===== config.mk =====
export PLATFORM = ihp-sg13g2
export DESIGN_NAME = mem_refill_arbiter
export DESIGN_NICKNAME = d
export VERILOG_FILES = /design/src/rtl/mem_refill_arbiter.sv
export SDC_FILE = /design/constraint.sdc
export NUM_CORES = 1
export LEC_CHECK = 0
export BUFFER_PORTS_ARGS = -buffer_cell sg13g2_buf_2
export CAP_MARGIN = 20
export CORE_MARGIN = 24
export CORE_UTILIZATION = 43
export CTS_CLUSTER_DIAMETER = 120
export CTS_CLUSTER_SIZE = 6
export DETAILED_ROUTE_END_ITERATION = 6
export PLACE_DENSITY_LB_ADDON = 0.08
export SYNTH_ARGS = -nofsm -noshare
export SYNTH_HDL_FRONTEND = slang
export SYNTH_SLANG_ARGS = --single-unit
export TNS_END_PERCENT = 100

===== constraint.sdc =====
create_clock -name clk -period 1.4 [get_ports clk]
set_input_delay 0 -clock clk [delete_from_list [all_inputs] [get_ports clk]]
set_output_delay 0 -clock clk [all_outputs]
set_load 0.005 [all_outputs]

===== src/rtl/mem_refill_arbiter.sv =====
// mem_refill_arbiter: shares one external memory port between I-cache
// refills and D-cache refills/writebacks, one command + fixed burst each.
// Ports:
//   clk, rst          clock, synchronous active-high reset
//   ic_*              I-cache request/addr in; gnt/rvalid/done out
//   dc_*              D-cache request/we/addr/wdata in; gnt/rvalid/done/wnext out
//   rdata, beat_idx   shared read data and beat index
//   mem_cmd_*         command channel (valid/ready, addr, we)
//   mem_w*            write beat channel; mem_r* read beat channel
//   owner, ic_waiting status for hazard statistics
module mem_refill_arbiter #(
    parameter int ADDR_W     = 32,
    parameter int DATA_W     = 32,
    parameter int LINE_WORDS = 4,
    parameter int STARVE_MAX = 2
) (
    input  logic                          clk,
    input  logic                          rst,
    input  logic                          ic_req,
    input  logic [ADDR_W-1:0]             ic_addr,
    output logic                          ic_gnt,
    output logic                          ic_rvalid,
    output logic                          ic_done,
    input  logic                          dc_req,
    input  logic                          dc_we,
    input  logic [ADDR_W-1:0]             dc_addr,
    input  logic [DATA_W-1:0]             dc_wdata,
    output logic                          dc_wnext,
    output logic                          dc_gnt,
    output logic                          dc_rvalid,
    output logic                          dc_done,
    output logic [DATA_W-1:0]             rdata,
    output logic [$clog2(LINE_WORDS)-1:0] beat_idx,
    output logic                          mem_cmd_valid,
    input  logic                          mem_cmd_ready,
    output logic [ADDR_W-1:0]             mem_cmd_addr,
    output logic                          mem_cmd_we,
    output logic                          mem_wvalid,
    input  logic                          mem_wready,
    output logic [DATA_W-1:0]             mem_wdata,
    input  logic                          mem_rvalid,
    input  logic [DATA_W-1:0]             mem_rdata,
    output logic [1:0]                    owner,
    output logic                          ic_waiting
);

    localparam int BW = $clog2(LINE_WORDS);
    localparam int SW = $clog2(STARVE_MAX + 1);

    localparam logic [BW-1:0] LAST_BEAT = BW'(LINE_WORDS - 1);
    localparam logic [SW-1:0] STARVE_LIM = SW'(STARVE_MAX);

    localparam logic [2:0] S_IDLE  = 3'd0;
    localparam logic [2:0] S_CMD   = 3'd1;
    localparam logic [2:0] S_RDATA = 3'd2;
    localparam logic [2:0] S_WDATA = 3'd3;
    localparam logic [2:0] S_DONE  = 3'd4;

    localparam logic [1:0] OWN_NONE = 2'b00;
    localparam logic [1:0] OWN_I    = 2'b01;
    localparam logic [1:0] OWN_D    = 2'b10;

    logic [2:0]        state_q, state_d;
    logic [1:0]        owner_q, owner_d;
    logic [ADDR_W-1:0] addr_q, addr_d;
    logic              we_q, we_d;
    logic [BW-1:0]     cnt_q, cnt_d;
    logic [SW-1:0]     starve_q, starve_d;
    logic              first_q, first_d;

    logic sel_i, sel_d;
    logic in_cmd, in_rdata, in_wdata, in_done, rd_beat;

    // I wins when alone, or when it has lost STARVE_MAX times in a row.
    assign sel_i = ic_req && (!dc_req || starve_q == STARVE_LIM);
    assign sel_d = !sel_i && dc_req;

    always_comb begin
        state_d  = state_q;
        owner_d  = owner_q;
        addr_d   = addr_q;
        we_d     = we_q;
        cnt_d    = cnt_q;
        starve_d = starve_q;
        first_d  = 1'b0;
        case (state_q)
            S_IDLE: begin
                if (sel_i) begin
                    owner_d = OWN_I;
                    addr_d  = ic_addr;
                    we_d    = 1'b0;
                    state_d = S_CMD;
                    first_d = 1'b1;
                end else if (sel_d) begin
                    owner_d = OWN_D;
                    addr_d  = dc_addr;
                    we_d    = dc_we;
                    state_d = S_CMD;
                    first_d = 1'b1;
                end
                // sel_d with ic_req high means I lost an arbitration
                if (sel_i || !ic_req) begin
                    starve_d = '0;
                end else if (sel_d && starve_q != STARVE_LIM) begin
                    starve_d = starve_q + 1'b1;
                end
            end
            S_CMD: begin
                if (mem_cmd_ready) begin
                    cnt_d   = '0;
                    state_d = we_q ? S_WDATA : S_RDATA;
                end
            end
            S_RDATA: begin
                if (mem_rvalid) begin
                    cnt_d = cnt_q + 1'b1;
                    if (cnt_q == LAST_BEAT) state_d = S_DONE;
                end
            end
            S_WDATA: begin
                if (mem_wready) begin
                    cnt_d = cnt_q + 1'b1;
                    if (cnt_q == LAST_BEAT) state_d = S_DONE;
                end
            end
            S_DONE: begin
                owner_d = OWN_NONE;
                state_d = S_IDLE;
            end
            default: begin
                owner_d = OWN_NONE;
                state_d = S_IDLE;
            end
        endcase
    end

    always_ff @(posedge clk) begin
        if (rst) begin
            state_q  <= S_IDLE;
            owner_q  <= OWN_NONE;
            addr_q   <= '0;
            we_q     <= 1'b0;
            cnt_q    <= '0;
            starve_q <= '0;
            first_q  <= 1'b0;
        end else begin
            state_q  <= state_d;
            owner_q  <= owner_d;
            addr_q   <= addr_d;
            we_q     <= we_d;
            cnt_q    <= cnt_d;
            starve_q <= starve_d;
            first_q  <= first_d;
        end
    end

    assign in_cmd   = state_q == S_CMD;
    assign in_rdata = state_q == S_RDATA;
    assign in_wdata = state_q == S_WDATA;
    assign in_done  = state_q == S_DONE;
    assign rd_beat  = in_rdata && mem_rvalid;

    // first_q is set only on the IDLE->CMD transition
    assign ic_gnt = first_q && owner_q == OWN_I;
    assign dc_gnt = first_q && owner_q == OWN_D;

    assign mem_cmd_valid = in_cmd;
    assign mem_cmd_addr  = in_cmd ? addr_q : '0;
    assign mem_cmd_we    = in_cmd && we_q;

    assign ic_rvalid = rd_beat && owner_q == OWN_I;
    assign dc_rvalid = rd_beat && owner_q == OWN_D;
    assign rdata     = rd_beat ? mem_rdata : '0;
    assign beat_idx  = (in_rdata || in_wdata) ? cnt_q : '0;

    assign mem_wvalid = in_wdata;
    assign mem_wdata  = in_wdata ? dc_wdata : '0;
    assign dc_wnext   = in_wdata && mem_wready;

    assign ic_done = in_done && owner_q == OWN_I;
    assign dc_done = in_done && owner_q == OWN_D;

    assign owner      = owner_q;
    assign ic_waiting = ic_req && owner_q != OWN_I && !ic_done;

endmodule

==> flow_summary_export.csv, run 1 <==
group,metric,value,unit
detailed_routing,drcViolationCount,0,
worst_setup_path,worstPathArrival,1.43,ns
cells_and_area,fill_cells,533,
synthesis,syn_area,5240,µm²
synthesis,yosysTopAreaCellShare,0.402,
global_route,antenna_found_initial,0,
cells_and_area,antenna_cells,0,
global_route,grt_max_degree,9,
floorplan,pin_count,247,
power_and_ir_drop,p_comb_frac,0.346,
detailed_routing,vias_per_cell,5.30,
worst_setup_path,r2r_end,"starve_q[1]$_SDFFE_PP0P_",
worst_setup_path,path_class,"flip-flop to flip-flop",
floorplan,num_rows,28,
power_and_ir_drop,ir_worst_vdd,11.6,mV
sta,drv_fanout,0,
cts,postCtsSetupRepairBufs,0,
cells_and_area,final_area,9080,µm²
detailed_routing,drtAntennaViolNets,0,
cts,cts_tree,"built",
detailed_routing,vias,4068,
synthesis,synth.top_cells.by_count,"102 x and2_1, 66 x nand3_1, 43 x dfrbpq_1",
global_route,grt_pass1_vias,4039,
synthesis,ys_types,25,
synthesis,syn_area_per_cell,13.6,µm²
cts,cts_max_level,3,
floorplan,chipWidth,158,µm
cts,clock-sinks,43,
outcome,status,"complete, no violations",
synthesis,synthTopCellsByArea,"dfrbpq_1 40%, and2_1 18%, nand3_1 11%",
sta,fin_setup_tns,0,ns
place,place_inst,686,
floorplan,die_h,158,µm
worst_setup_path,required,1.52,ns
worst_setup_path,reg2reg_setup_slack,0.09,ns
worst_setup_path,crit_chain,"nor3_2 -> and2_2 -> nand4_1 -> a21oi_1 -> dlygate4sd3_1",
power_and_ir_drop,p_clk_frac,0.128,
synthesis,yosysWarnings,1,
floorplan,tap_cells,0,
worst_setup_path,start_kind,"flip-flop",
cells_and_area,drive_gt1_frac,0.368,
synthesis,ys_ff_latch,43,
sta,hold_viol,0,
sta,timing.fmax,0.761,GHz
sta,clock_skew,0.00724,ns
worst_setup_path,cp_max_fo,8,
sta,maxSlewHeadroom,0.866,
power_and_ir_drop,p_per_area,463,nW/µm²
worst_setup_path,cp-endpoint,"starve_q[1]$_SDFFE_PP0P_",
cts,insertion_delay,0.23,ns
sta,fin_crit_sh,0.939,
synthesis,synthFlopType,"dfrbpq_1",
floorplan,initial_core_util,0.450,
detailed_routing,routed_wl,21800,µm
power_and_ir_drop,switching_share,0.282,
cells_and_area,area_delta_synth_final,73.2,%
sta,worstMarginPinSlew,0.335,ns
power_and_ir_drop,internal_power,0.00302,W
synthesis,synth_most_common_cell,"and2_1",
sta,setup_viol,0,
worst_setup_path,reg2reg_depth,5,
synthesis,syn_inst,385,
synthesis,ys_seq_area_frac,0.402,
cells_and_area,finalNetCount,900,
sta,fin_crit,1.31,ns
place,placed_area,7780,µm²
cells_and_area,final_cells,767,
synthesis,synth_top_cell_by_area,"dfrbpq_1",
worst_setup_path,endpoint_kind,"flip-flop",
worst_setup_path,crit_cells,5,
worst_setup_path,crit_buf_inv,1,
worst_setup_path,critical_path.top_delay_family,"simple AND/OR/NAND/NOR gates",
cells_and_area,final_util,0.780,
place,io_buffers,246,
global_route,grt_pass1_wl,30600,µm
hold_path,hp-class,"primary input to flip-flop",
place,hpwlAfterDp,16200,µm
sta,rsz0062_at_grt,"false",
floorplan,dieArea,25100,µm²
power_and_ir_drop,p_seq_frac,0.526,
worst_setup_path,critical_path.slowest_cell,"dlygate4sd3_1",
global_route,globalRouteTotalUtil,0.113,
global_route,overflow,0,
worst_setup_path,slowest_delay,0.37,ns
cts,cts_buffers,9,
cts,cts_root_buf,"buf_4",
detailed_routing,first_pass_iters,5,
power_and_ir_drop,power,0.00420,W
power_and_ir_drop,p_leak,233,nW
cts,clock_path_buffers,2,
detailed_routing,routedWlPerCell,28.5,µm
worst_setup_path,crit_start,"state_q[0]$_SDFFE_PP0P_",
sta,final_max_slew_viol_count,0,
floorplan,coreArea,11600,µm²
cts,clk_pin_slew,0.05,ns
worst_setup_path,r2r_start,"state_q[0]$_SDFFE_PP0P_",
power_and_ir_drop,power_switching,0.00119,W
place,place.gp.congestion,0.617,
detailed_routing,drt_iter0_drc,422,
job,drv_cap,0,
layer usage:
layer,global-route usage,wire length [µm],vias to the layer above
Metal3,0.156,8570,162
Metal4,0.0109,1320,0
Metal2,0.305,11900,1847
Metal5,0,0,-
Metal1,-,-,2059
through the flow:
step / hold WS (ns) / worst slack (ns)
2_1_floorplan: 0.0583 / 0.319
3_3_place_gp: 0.189 / 0.221
3_5_place_dp: 0.190 / 0.167
4_1_cts: 0.0723 / 0.00102
5_1_grt: 0.0837 / 0.000726
6_report: 0.0809 / 0.0860
area by class of cell:
type | instances | area, µm² | area share
inverters | 8 | 45.4 | 0.00500
multi-input cells | 298 | 2750 | 0.303
repair buffers | 361 | 3710 | 0.408
clock buffers | 9 | 131 | 0.0144
flip-flops and latches | 43 | 2110 | 0.232
clock inverters | 5 | 27.2 | 0.00300
tie cells | 43 | 312 | 0.0344
worst min-delay path: stages:
cell and delay, ns:
buf_2 0.06, nor2_1 0.06, o21ai_1 0.10, a21oi_1 0.05
state kept, by name (all words and copies together) (netlist names):
name      count
first_q       1
cnt_q         2
we_q          1
state_q       3
addr_q       32
starve_q      2
owner         2
layout by cell type (no fill, tap or decap):
cell type / n
or3_1: 2
o21ai_1: 7
nand2b_1: 4
dfrbpq_1: 42
nor2b_2: 1
and3_2: 1
inv_1: 12
nand4_1: 34
nand2b_2: 1
tiehi: 43
a221oi_1: 1
and3_1: 2
a21oi_1: 8
buf_2: 263
nor2_1: 14
and2_1: 101
buf_1: 31
or2_1: 2
dfrbpq_2: 1
or4_1: 2
a22oi_1: 3
nor3_1: 2
nand3_1: 66
dlygate4sd3_1: 67
buf_4: 9
nor2b_1: 2
nor3_2: 3
and2_2: 1
nand2_1: 39
a21o_1: 1
inv_2: 1
nor2_2: 1
worst min-delay path by stage:
stage / depth (start not counted) / from / slack [ns] / to
after floorplan: 1 / mem_wready / 0.06 / dc_wnext
after global placement: 3 / mem_rdata[13] / 0.19 / rdata[13]
after detailed placement: 3 / mem_rdata[31] / 0.19 / rdata[31]
after CTS: 4 / mem_rvalid / 0.07 / state_q[1]$_SDFFE_PP0P_
after global routing: 4 / mem_cmd_ready / 0.08 / state_q[1]$_SDFFE_PP0P_
final: 4 / mem_rvalid / 0.08 / state_q[1]$_SDFFE_PP0P_
power by group through the flow:
stage / sequential, W / combinational (W) / clock (W)
finish: 0.00221 / 0.00145 / 0.000538
global route: 0.00224 / 0.00160 / 0.000581
CTS: 0.00220 / 0.00138 / 0.000544
detailed placement: 0.00222 / 0.00125 / 0
global placement: 0.00222 / 0.00122 / 0
floorplan: 0.00218 / 0.000769 / 0
timing repair:
item | CTS | global route
endpoints found under the setup margin | 32 | 78
resized for setup | 5 | 16
pin swaps | 0 | 0
hold buffers | 67 | 0
hold endpoints to repair | 37 | 0
cell families (layout without fill, tap and decap cells):
| family | after synthesis | in the layout | synth area share |
|---|---|---|---|
| simple gates | 278 | 278 | 0.484 |
| flops | 43 | 43 | 0.402 |
| buf+inv | 43 | 383 | 0.0751 |
| compound gates | 20 | 20 | 0.0374 |
| other cells | 1 | 43 | 0.00139 |
No activity file was read; power rests on OpenSTA's default activity.
==> run 2, diff against run 1 <==
BUFFER_PORTS_ARGS = -buffer_cell sg13g2_buf_1   (was -buffer_cell sg13g2_buf_2)
CELL_PAD_IN_SITES_DETAIL_PLACEMENT = 0   (was default)
CELL_PAD_IN_SITES_GLOBAL_PLACEMENT = 1   (was default)
CORE_UTILIZATION = 30   (was 43)
CTS_BUF_LIST = sg13g2_buf_8   (was default)
==> run 2 against run 1 <==
  * Critical endpoint is now rdata[19]
  * Global-route usage shrank 3.4 points
  * Largest cell class is now multi-input gates
  * Combinational power shrank 17%
  * First-iteration DRC count fell by 59%
  * Wire length is 12% lower
  * Sequential cell count unchanged
  * Maximum frequency up 4.4%
  * Critical path depth rose by 2
==> flow_summary_export.csv, run 2 (synthesis gave the netlist of run 1 again) <==
group,metric,value,unit
worst_setup_path,reg2reg_depth,5,
cells_and_area,final_area,7680,µm²
power_and_ir_drop,power_switching,0.00116,W
floorplan,dieArea,32500,µm²
power_and_ir_drop,p_per_area,551,nW/µm²
detailed_routing,drt_iter0_drc,171,
cts,cts_tree,"built",
worst_setup_path,r2r_end,"addr_q[26]$_SDFFE_PP0P_",
worst_setup_path,crit_chain,"buf_2 -> nor2b_1 -> and3_2 -> buf_1 -> buf_1 -> and2_1 -> buf_1",
cts,cts_root_buf,"buf_8",
global_route,overflow,0,
worst_setup_path,critical_path.top_delay_family,"buffers and inverters",
worst_setup_path,r2r_start,"state_q[0]$_SDFFE_PP0P_",
detailed_routing,first_pass_iters,4,
hold_path,hp-class,"primary input to flip-flop",
sta,final_max_slew_viol_count,0,
global_route,globalRouteTotalUtil,0.0791,
cts,insertion_delay,0.17,ns
floorplan,coreArea,17000,µm²
sta,drv_fanout,0,
sta,hold_viol,0,
detailed_routing,drtAntennaViolNets,0,
power_and_ir_drop,ir_worst_vdd,8.87,mV
cells_and_area,area_delta_synth_final,46.5,%
cells_and_area,finalNetCount,843,
cts,clk_pin_slew,0.03,ns
cts,clock-sinks,43,
worst_setup_path,crit_buf_inv,4,
sta,worstMarginPinSlew,0.272,ns
floorplan,die_h,180,µm
cells_and_area,final_common_cell,"buf_1",
floorplan,chipWidth,180,µm
hold_path,min_to,"we_q$_SDFFE_PP0P_",
sta,setup_viol,0,
power_and_ir_drop,switching_share,0.274,
worst_setup_path,cp_max_fo,8,
hold_path,hp-start,"dc_we",
global_route,grt_pass1_vias,3711,
worst_setup_path,path_class,"flip-flop to output pin",
cells_and_area,fill_cells,1132,
floorplan,pin_count,247,
sta,timing.fmax,0.795,GHz
floorplan,initial_core_util,0.309,
cts,cts_max_level,3,
power_and_ir_drop,p_clk_frac,0.193,
sta,fin_setup_tns,0,ns
worst_setup_path,critical_path.slowest_cell,"dfrbpq_2",
sta,maxSlewHeadroom,0.891,
cts,clock_path_buffers,2,
sta,fin_crit,1.26,ns
worst_setup_path,slowest_delay,0.23,ns
outcome,status,"complete, no violations",
sta,rsz0062_at_grt,"false",
cts,cts_buffers,9,
cts,hold_buffers,0,
job,drv_cap,0,
sta,fin_crit_sh,0.899,
detailed_routing,vias_per_cell,4.87,
place,placed_area,7350,µm²
worst_setup_path,start_kind,"flip-flop",
global_route,grt_pass1_wl,28400,µm
global_route,grt_max_degree,9,
power_and_ir_drop,p_comb_frac,0.285,
place,io_buffers,246,
floorplan,tap_cells,0,
cells_and_area,largest_register_ffs,32,
place,place.gp.congestion,0.617,
cells_and_area,antenna_cells,0,
detailed_routing,routedWlPerCell,27.0,µm
hold_path,hold_depth,3,
detailed_routing,drcViolationCount,0,
place,hpwlAfterDp,16700,µm
power_and_ir_drop,p_seq_frac,0.522,
power_and_ir_drop,p_leak,599,nW
detailed_routing,routed_wl,19200,µm
worst_setup_path,cpMostUsedCell,"buf_1",
cells_and_area,reg_top3,"addr_q (32), state_q (3)",
cells_and_area,regMostFlops,"addr_q",
floorplan,num_rows,34,
worst_setup_path,worstPathArrival,1.26,ns
global_route,antenna_found_initial,0,
sta,clock_skew,0.00351,ns
cells_and_area,layout_common_cells,"297 x buf_1, 101 x and2_1, 66 x nand3_1",
worst_setup_path,required,1.40,ns
power_and_ir_drop,internal_power,0.00307,W
worst_setup_path,reg2reg_setup_slack,0.23,ns
worst_setup_path,endpoint_kind,"output pin",
detailed_routing,vias,3457,
cells_and_area,drive_gt1_frac,0.0338,
-- run 2: cell type report --
type,instances,area (µm²),area share
multi-input combinational,298,2740,0.357
timing repair buffer,304,2230,0.291
sequential,43,2110,0.275
tie,43,312,0.0407
clock buffer,9,212,0.0277
inverter,8,45.4,0.00591
clock inverter,5,27.2,0.00355
-- run 2: worst min-delay path, cell delays in order --
cell and delay [ns]:
buf_1 0.05, nand3_1 0.03, a21oi_1 0.05
-- run 2: metal layers --
layer,wire (µm),GRT usage,part of all wire,vias to the layer above
Metal4,92,0,0.0048,0
Metal3,8590,0.128,0.45,29
Metal5,0,0,0,-
Metal2,10500,0.196,0.55,1482
Metal1,-,-,-,1946
-- run 2: stage by stage --
step	hold slack, ns	instances	setup WS (ns)	total power (W)	util
detailed placement	0.185	688	0.128	0.00341	0.433
finish	0.00711	710	0.142	0.00423	0.453
global route	0.00220	710	0.00175	0.00451	0.453
floorplan	0.0583	427	0.319	0.00295	-
CTS	0.00227	702	0.0130	0.00425	0.448
global placement	0.187	687	0.180	0.00339	0.433
-- run 2: power by group through the flow --
stage / Clock (W) / Combinational, W / Sequential (W)
3_5_place_dp: 0 / 0.00119 / 0.00222
2_1_floorplan: 0 / 0.000769 / 0.00218
4_1_cts: 0.000844 / 0.00120 / 0.00221
5_1_grt: 0.000894 / 0.00138 / 0.00224
3_3_place_gp: 0 / 0.00117 / 0.00221
6_report: 0.000818 / 0.00121 / 0.00221
-- run 2: worst max path at each step --
stage | from | to | slack (ns) | cells past startpoint
3_5_place_dp | state_q[0]$_SDFFE_PP0P_ | addr_q[5]$_SDFFE_PP0P_ | 0.13 | 5
6_report | state_q[1]$_SDFFE_PP0P_ | rdata[19] | 0.14 | 7
5_1_grt | state_q[2]$_SDFFE_PP0P_ | mem_wdata[2] | 0.002 | 7
3_3_place_gp | state_q[0]$_SDFFE_PP0P_ | addr_q[27]$_SDFFE_PP0P_ | 0.18 | 5
4_1_cts | state_q[1]$_SDFFE_PP0P_ | rdata[26] | 0.01 | 7
2_1_floorplan | state_q[2]$_SDFFE_PP0P_ | addr_q[10]$_SDFFE_PP0P_ | 0.32 | 7
-- run 2: timing repair --
| action | 4_1_cts | 5_1_grt |
|---|---|---|
| cloned | 0 | 0 |
| setup buffers | 0 | 8 |
| endpoints found under the setup margin | 13 | 40 |
| hold endpoints to repair | 0 | 0 |
| resized for setup | 2 | 4 |
| pin swaps | 0 | 4 |
==> run 3, diff against run 2 <==
CORE_ASPECT_RATIO = 1.2   (was default)
==> run 3 against run 2 <==
  * Sequential share of layout area decreased by 0.056 points
  * Die area increased by 0.16%
  * Critical path type unchanged
  * Setup slack about the same
  * Wire length increased by 3.2%
  * Total power about the same
  * Highest routed layer unchanged
  * Register-to-register slack got worse by 0.04 ns
==> flow_summary_export.csv, run 3 (synthesis gave the netlist of run 1 again) <==
group,metric,value,unit
cells_and_area,area_delta_synth_final,46.7,%
worst_setup_path,r2r_end,"addr_q[31]$_SDFFE_PP0P_",
job,drv_cap,0,
place,io_buffers,246,
sta,worstMarginPinSlew,0.433,ns
global_route,grt_pass1_vias,3726,
place,placed_area,7410,µm²
place,pre_cts_ws,0.206,ns
cells_and_area,final_area,7690,µm²
detailed_routing,routedWlPerCell,27.9,µm
cells_and_area,finalNetCount,843,
floorplan,coreArea,16900,µm²
cells_and_area,regMostFlops,"addr_q",
worst_setup_path,crit_start,"state_q[0]$_SDFFE_PP0P_",
worst_setup_path,reg2reg_setup_slack,0.19,ns
floorplan,die_h,193,µm
floorplan,initial_core_util,0.311,
cells_and_area,drive_gt1_frac,0.0352,
cells_and_area,antenna_cells,0,
sta,maxSlewHeadroom,0.827,
power_and_ir_drop,power_switching,0.00115,W
sta,setup_viol,0,
detailed_routing,first_pass_iters,4,
detailed_routing,routed_wl,19800,µm
cts,clock_path_buffers,2,
power_and_ir_drop,p_per_area,550,nW/µm²
global_route,antenna_found_initial,0,
floorplan,num_rows,37,
worst_setup_path,start_kind,"flip-flop",
floorplan,pin_count,247,
worst_setup_path,cp-endpoint,"mem_cmd_addr[25]",
floorplan,tap_cells,0,
power_and_ir_drop,p_seq_frac,0.521,
worst_setup_path,worstPathArrival,1.26,ns
cells_and_area,final_util,0.456,
cells_and_area,final_common_cell,"buf_1",
detailed_routing,drcViolationCount,0,
cts,insertion_delay,0.17,ns
cells_and_area,largest_register_ffs,32,
cts,clock-sinks,43,
sta,hold_viol,0,
cells_and_area,reg_top3,"addr_q (32), state_q (3)",
cts,cts_buffers,9,
cells_and_area,fill_cells,1103,
cts,cts_tree,"built",
power_and_ir_drop,switching_share,0.273,
sta,fin_crit_sh,0.899,
cts,clk_pin_slew,0.03,ns
sta,fin_crit,1.26,ns
floorplan,chipWidth,169,µm
sta,worst_slack,0.142,ns
hold_path,hp-class,"primary input to flip-flop",
global_route,overflow,0,
sta,final_max_slew_viol_count,0,
cells_and_area,layout_common_cells,"292 x buf_1, 102 x and2_1, 66 x nand3_1",
power_and_ir_drop,ir_worst_vdd,11.4,mV
floorplan,dieArea,32500,µm²
global_route,grt_pass1_wl,28700,µm
power_and_ir_drop,p_leak,594,nW
worst_setup_path,cp_max_fo,8,
place,hpwlAfterDp,17400,µm
sta,rsz0062_at_grt,"false",
detailed_routing,vias_per_cell,5.01,
global_route,globalRouteTotalUtil,0.0808,
place,place_inst,693,
worst_setup_path,path_class,"flip-flop to output pin",
sta,timing.fmax,0.795,GHz
power_and_ir_drop,p_comb_frac,0.285,
worst_setup_path,endpoint_kind,"output pin",
detailed_routing,drt_iter0_drc,148,
global_route,grt_max_degree,9,
power_and_ir_drop,p_clk_frac,0.194,
outcome,status,"complete, no violations",
worst_setup_path,reg2reg_depth,5,
sta,drv_fanout,0,
sta,clock_skew,0.00328,ns
worst_setup_path,required,1.40,ns
place,place.gp.congestion,0.629,
sta,fin_setup_tns,0,ns
detailed_routing,drtAntennaViolNets,0,
detailed_routing,vias,3558,
cts,cts_root_buf,"buf_8",
cells_and_area,final_cells,710,
power_and_ir_drop,internal_power,0.00308,W
cts,cts_max_level,3,
worst_setup_path,r2r_start,"state_q[0]$_SDFFE_PP0P_",
==> run 3: cell types whose count changed in the layout (fill, tap and decap cells not counted), sizes merged <==
| cell | previous run | this run |
|---|---|---|
| dlygate4sd3 | 0 | 1 |
| buf | 313 | 312 |
==> run 3: worst min path at each step <==
stage	from	to	slack, ns	cells after the start
after CTS	dc_addr[4]	addr_q[4]$_SDFFE_PP0P_	0.002	3
final	dc_addr[4]	addr_q[4]$_SDFFE_PP0P_	0.01	3
after global routing	dc_addr[20]	addr_q[20]$_SDFFE_PP0P_	0.01	3
after detailed placement	mem_rdata[11]	rdata[11]	0.19	3
after global placement	dc_we	we_q$_SDFFE_PP0P_	0.19	3
after floorplan	mem_wready	dc_wnext	0.06	1
==> run 3: power groups by stage <==
stage / Clock, W / Combinational [W] / Sequential [W]
3_5_place_dp: 0 / 0.00121 / 0.00222
5_1_grt: 0.000900 / 0.00137 / 0.00223
2_1_floorplan: 0 / 0.000769 / 0.00218
6_report: 0.000821 / 0.00121 / 0.00220
3_3_place_gp: 0 / 0.00121 / 0.00221
4_1_cts: 0.000840 / 0.00122 / 0.00220
==> run 3: layout make-up <==
cell class                      count  area (µm²)  area share
Sequential cell                    43        2110       0.274
Inverter                            8        45.4     0.00590
Tie cell                           43         312      0.0406
Clock buffer                        9         212      0.0276
Clock inverter                      5        27.2     0.00354
Timing Repair Buffer              304        2250       0.293
Multi-Input combinational cell    298        2730       0.356
==> run 3: critical path: stages (launching register included) <==
cell and delay, ns:
dfrbpq_1 0.27, inv_2 0.10, nor3_2 0.13, buf_2 0.13
buf_1 0.09, buf_1 0.16, and2_1 0.13, buf_1 0.08
==> run 3: metrics by stage <==
step | power, W | hold slack, ns
final | 0.00423 | 0.0148
after global routing | 0.00451 | 0.00973
after floorplan | 0.00295 | 0.0583
after detailed placement | 0.00343 | 0.185
after CTS | 0.00426 | 0.00218
after global placement | 0.00343 | 0.185
==> run 3: layer usage <==
metal	vias to the layer above	track usage	routed length [µm]
Metal1	1942	-	-
Metal2	1559	0.204	10800
Metal3	57	0.128	8820
Metal4	0	0	204
Metal5	-	0	0
==> run 3: timing repair <==
| action | 4_1_cts | 5_1_grt |
|---|---|---|
| endpoints found under the hold margin | 1 | 0 |
| hold buffers | 1 | 0 |
| gates resized for setup | 0 | 3 |
| setup buffers | 0 | 2 |
| setup endpoints to repair | 0 | 29 |
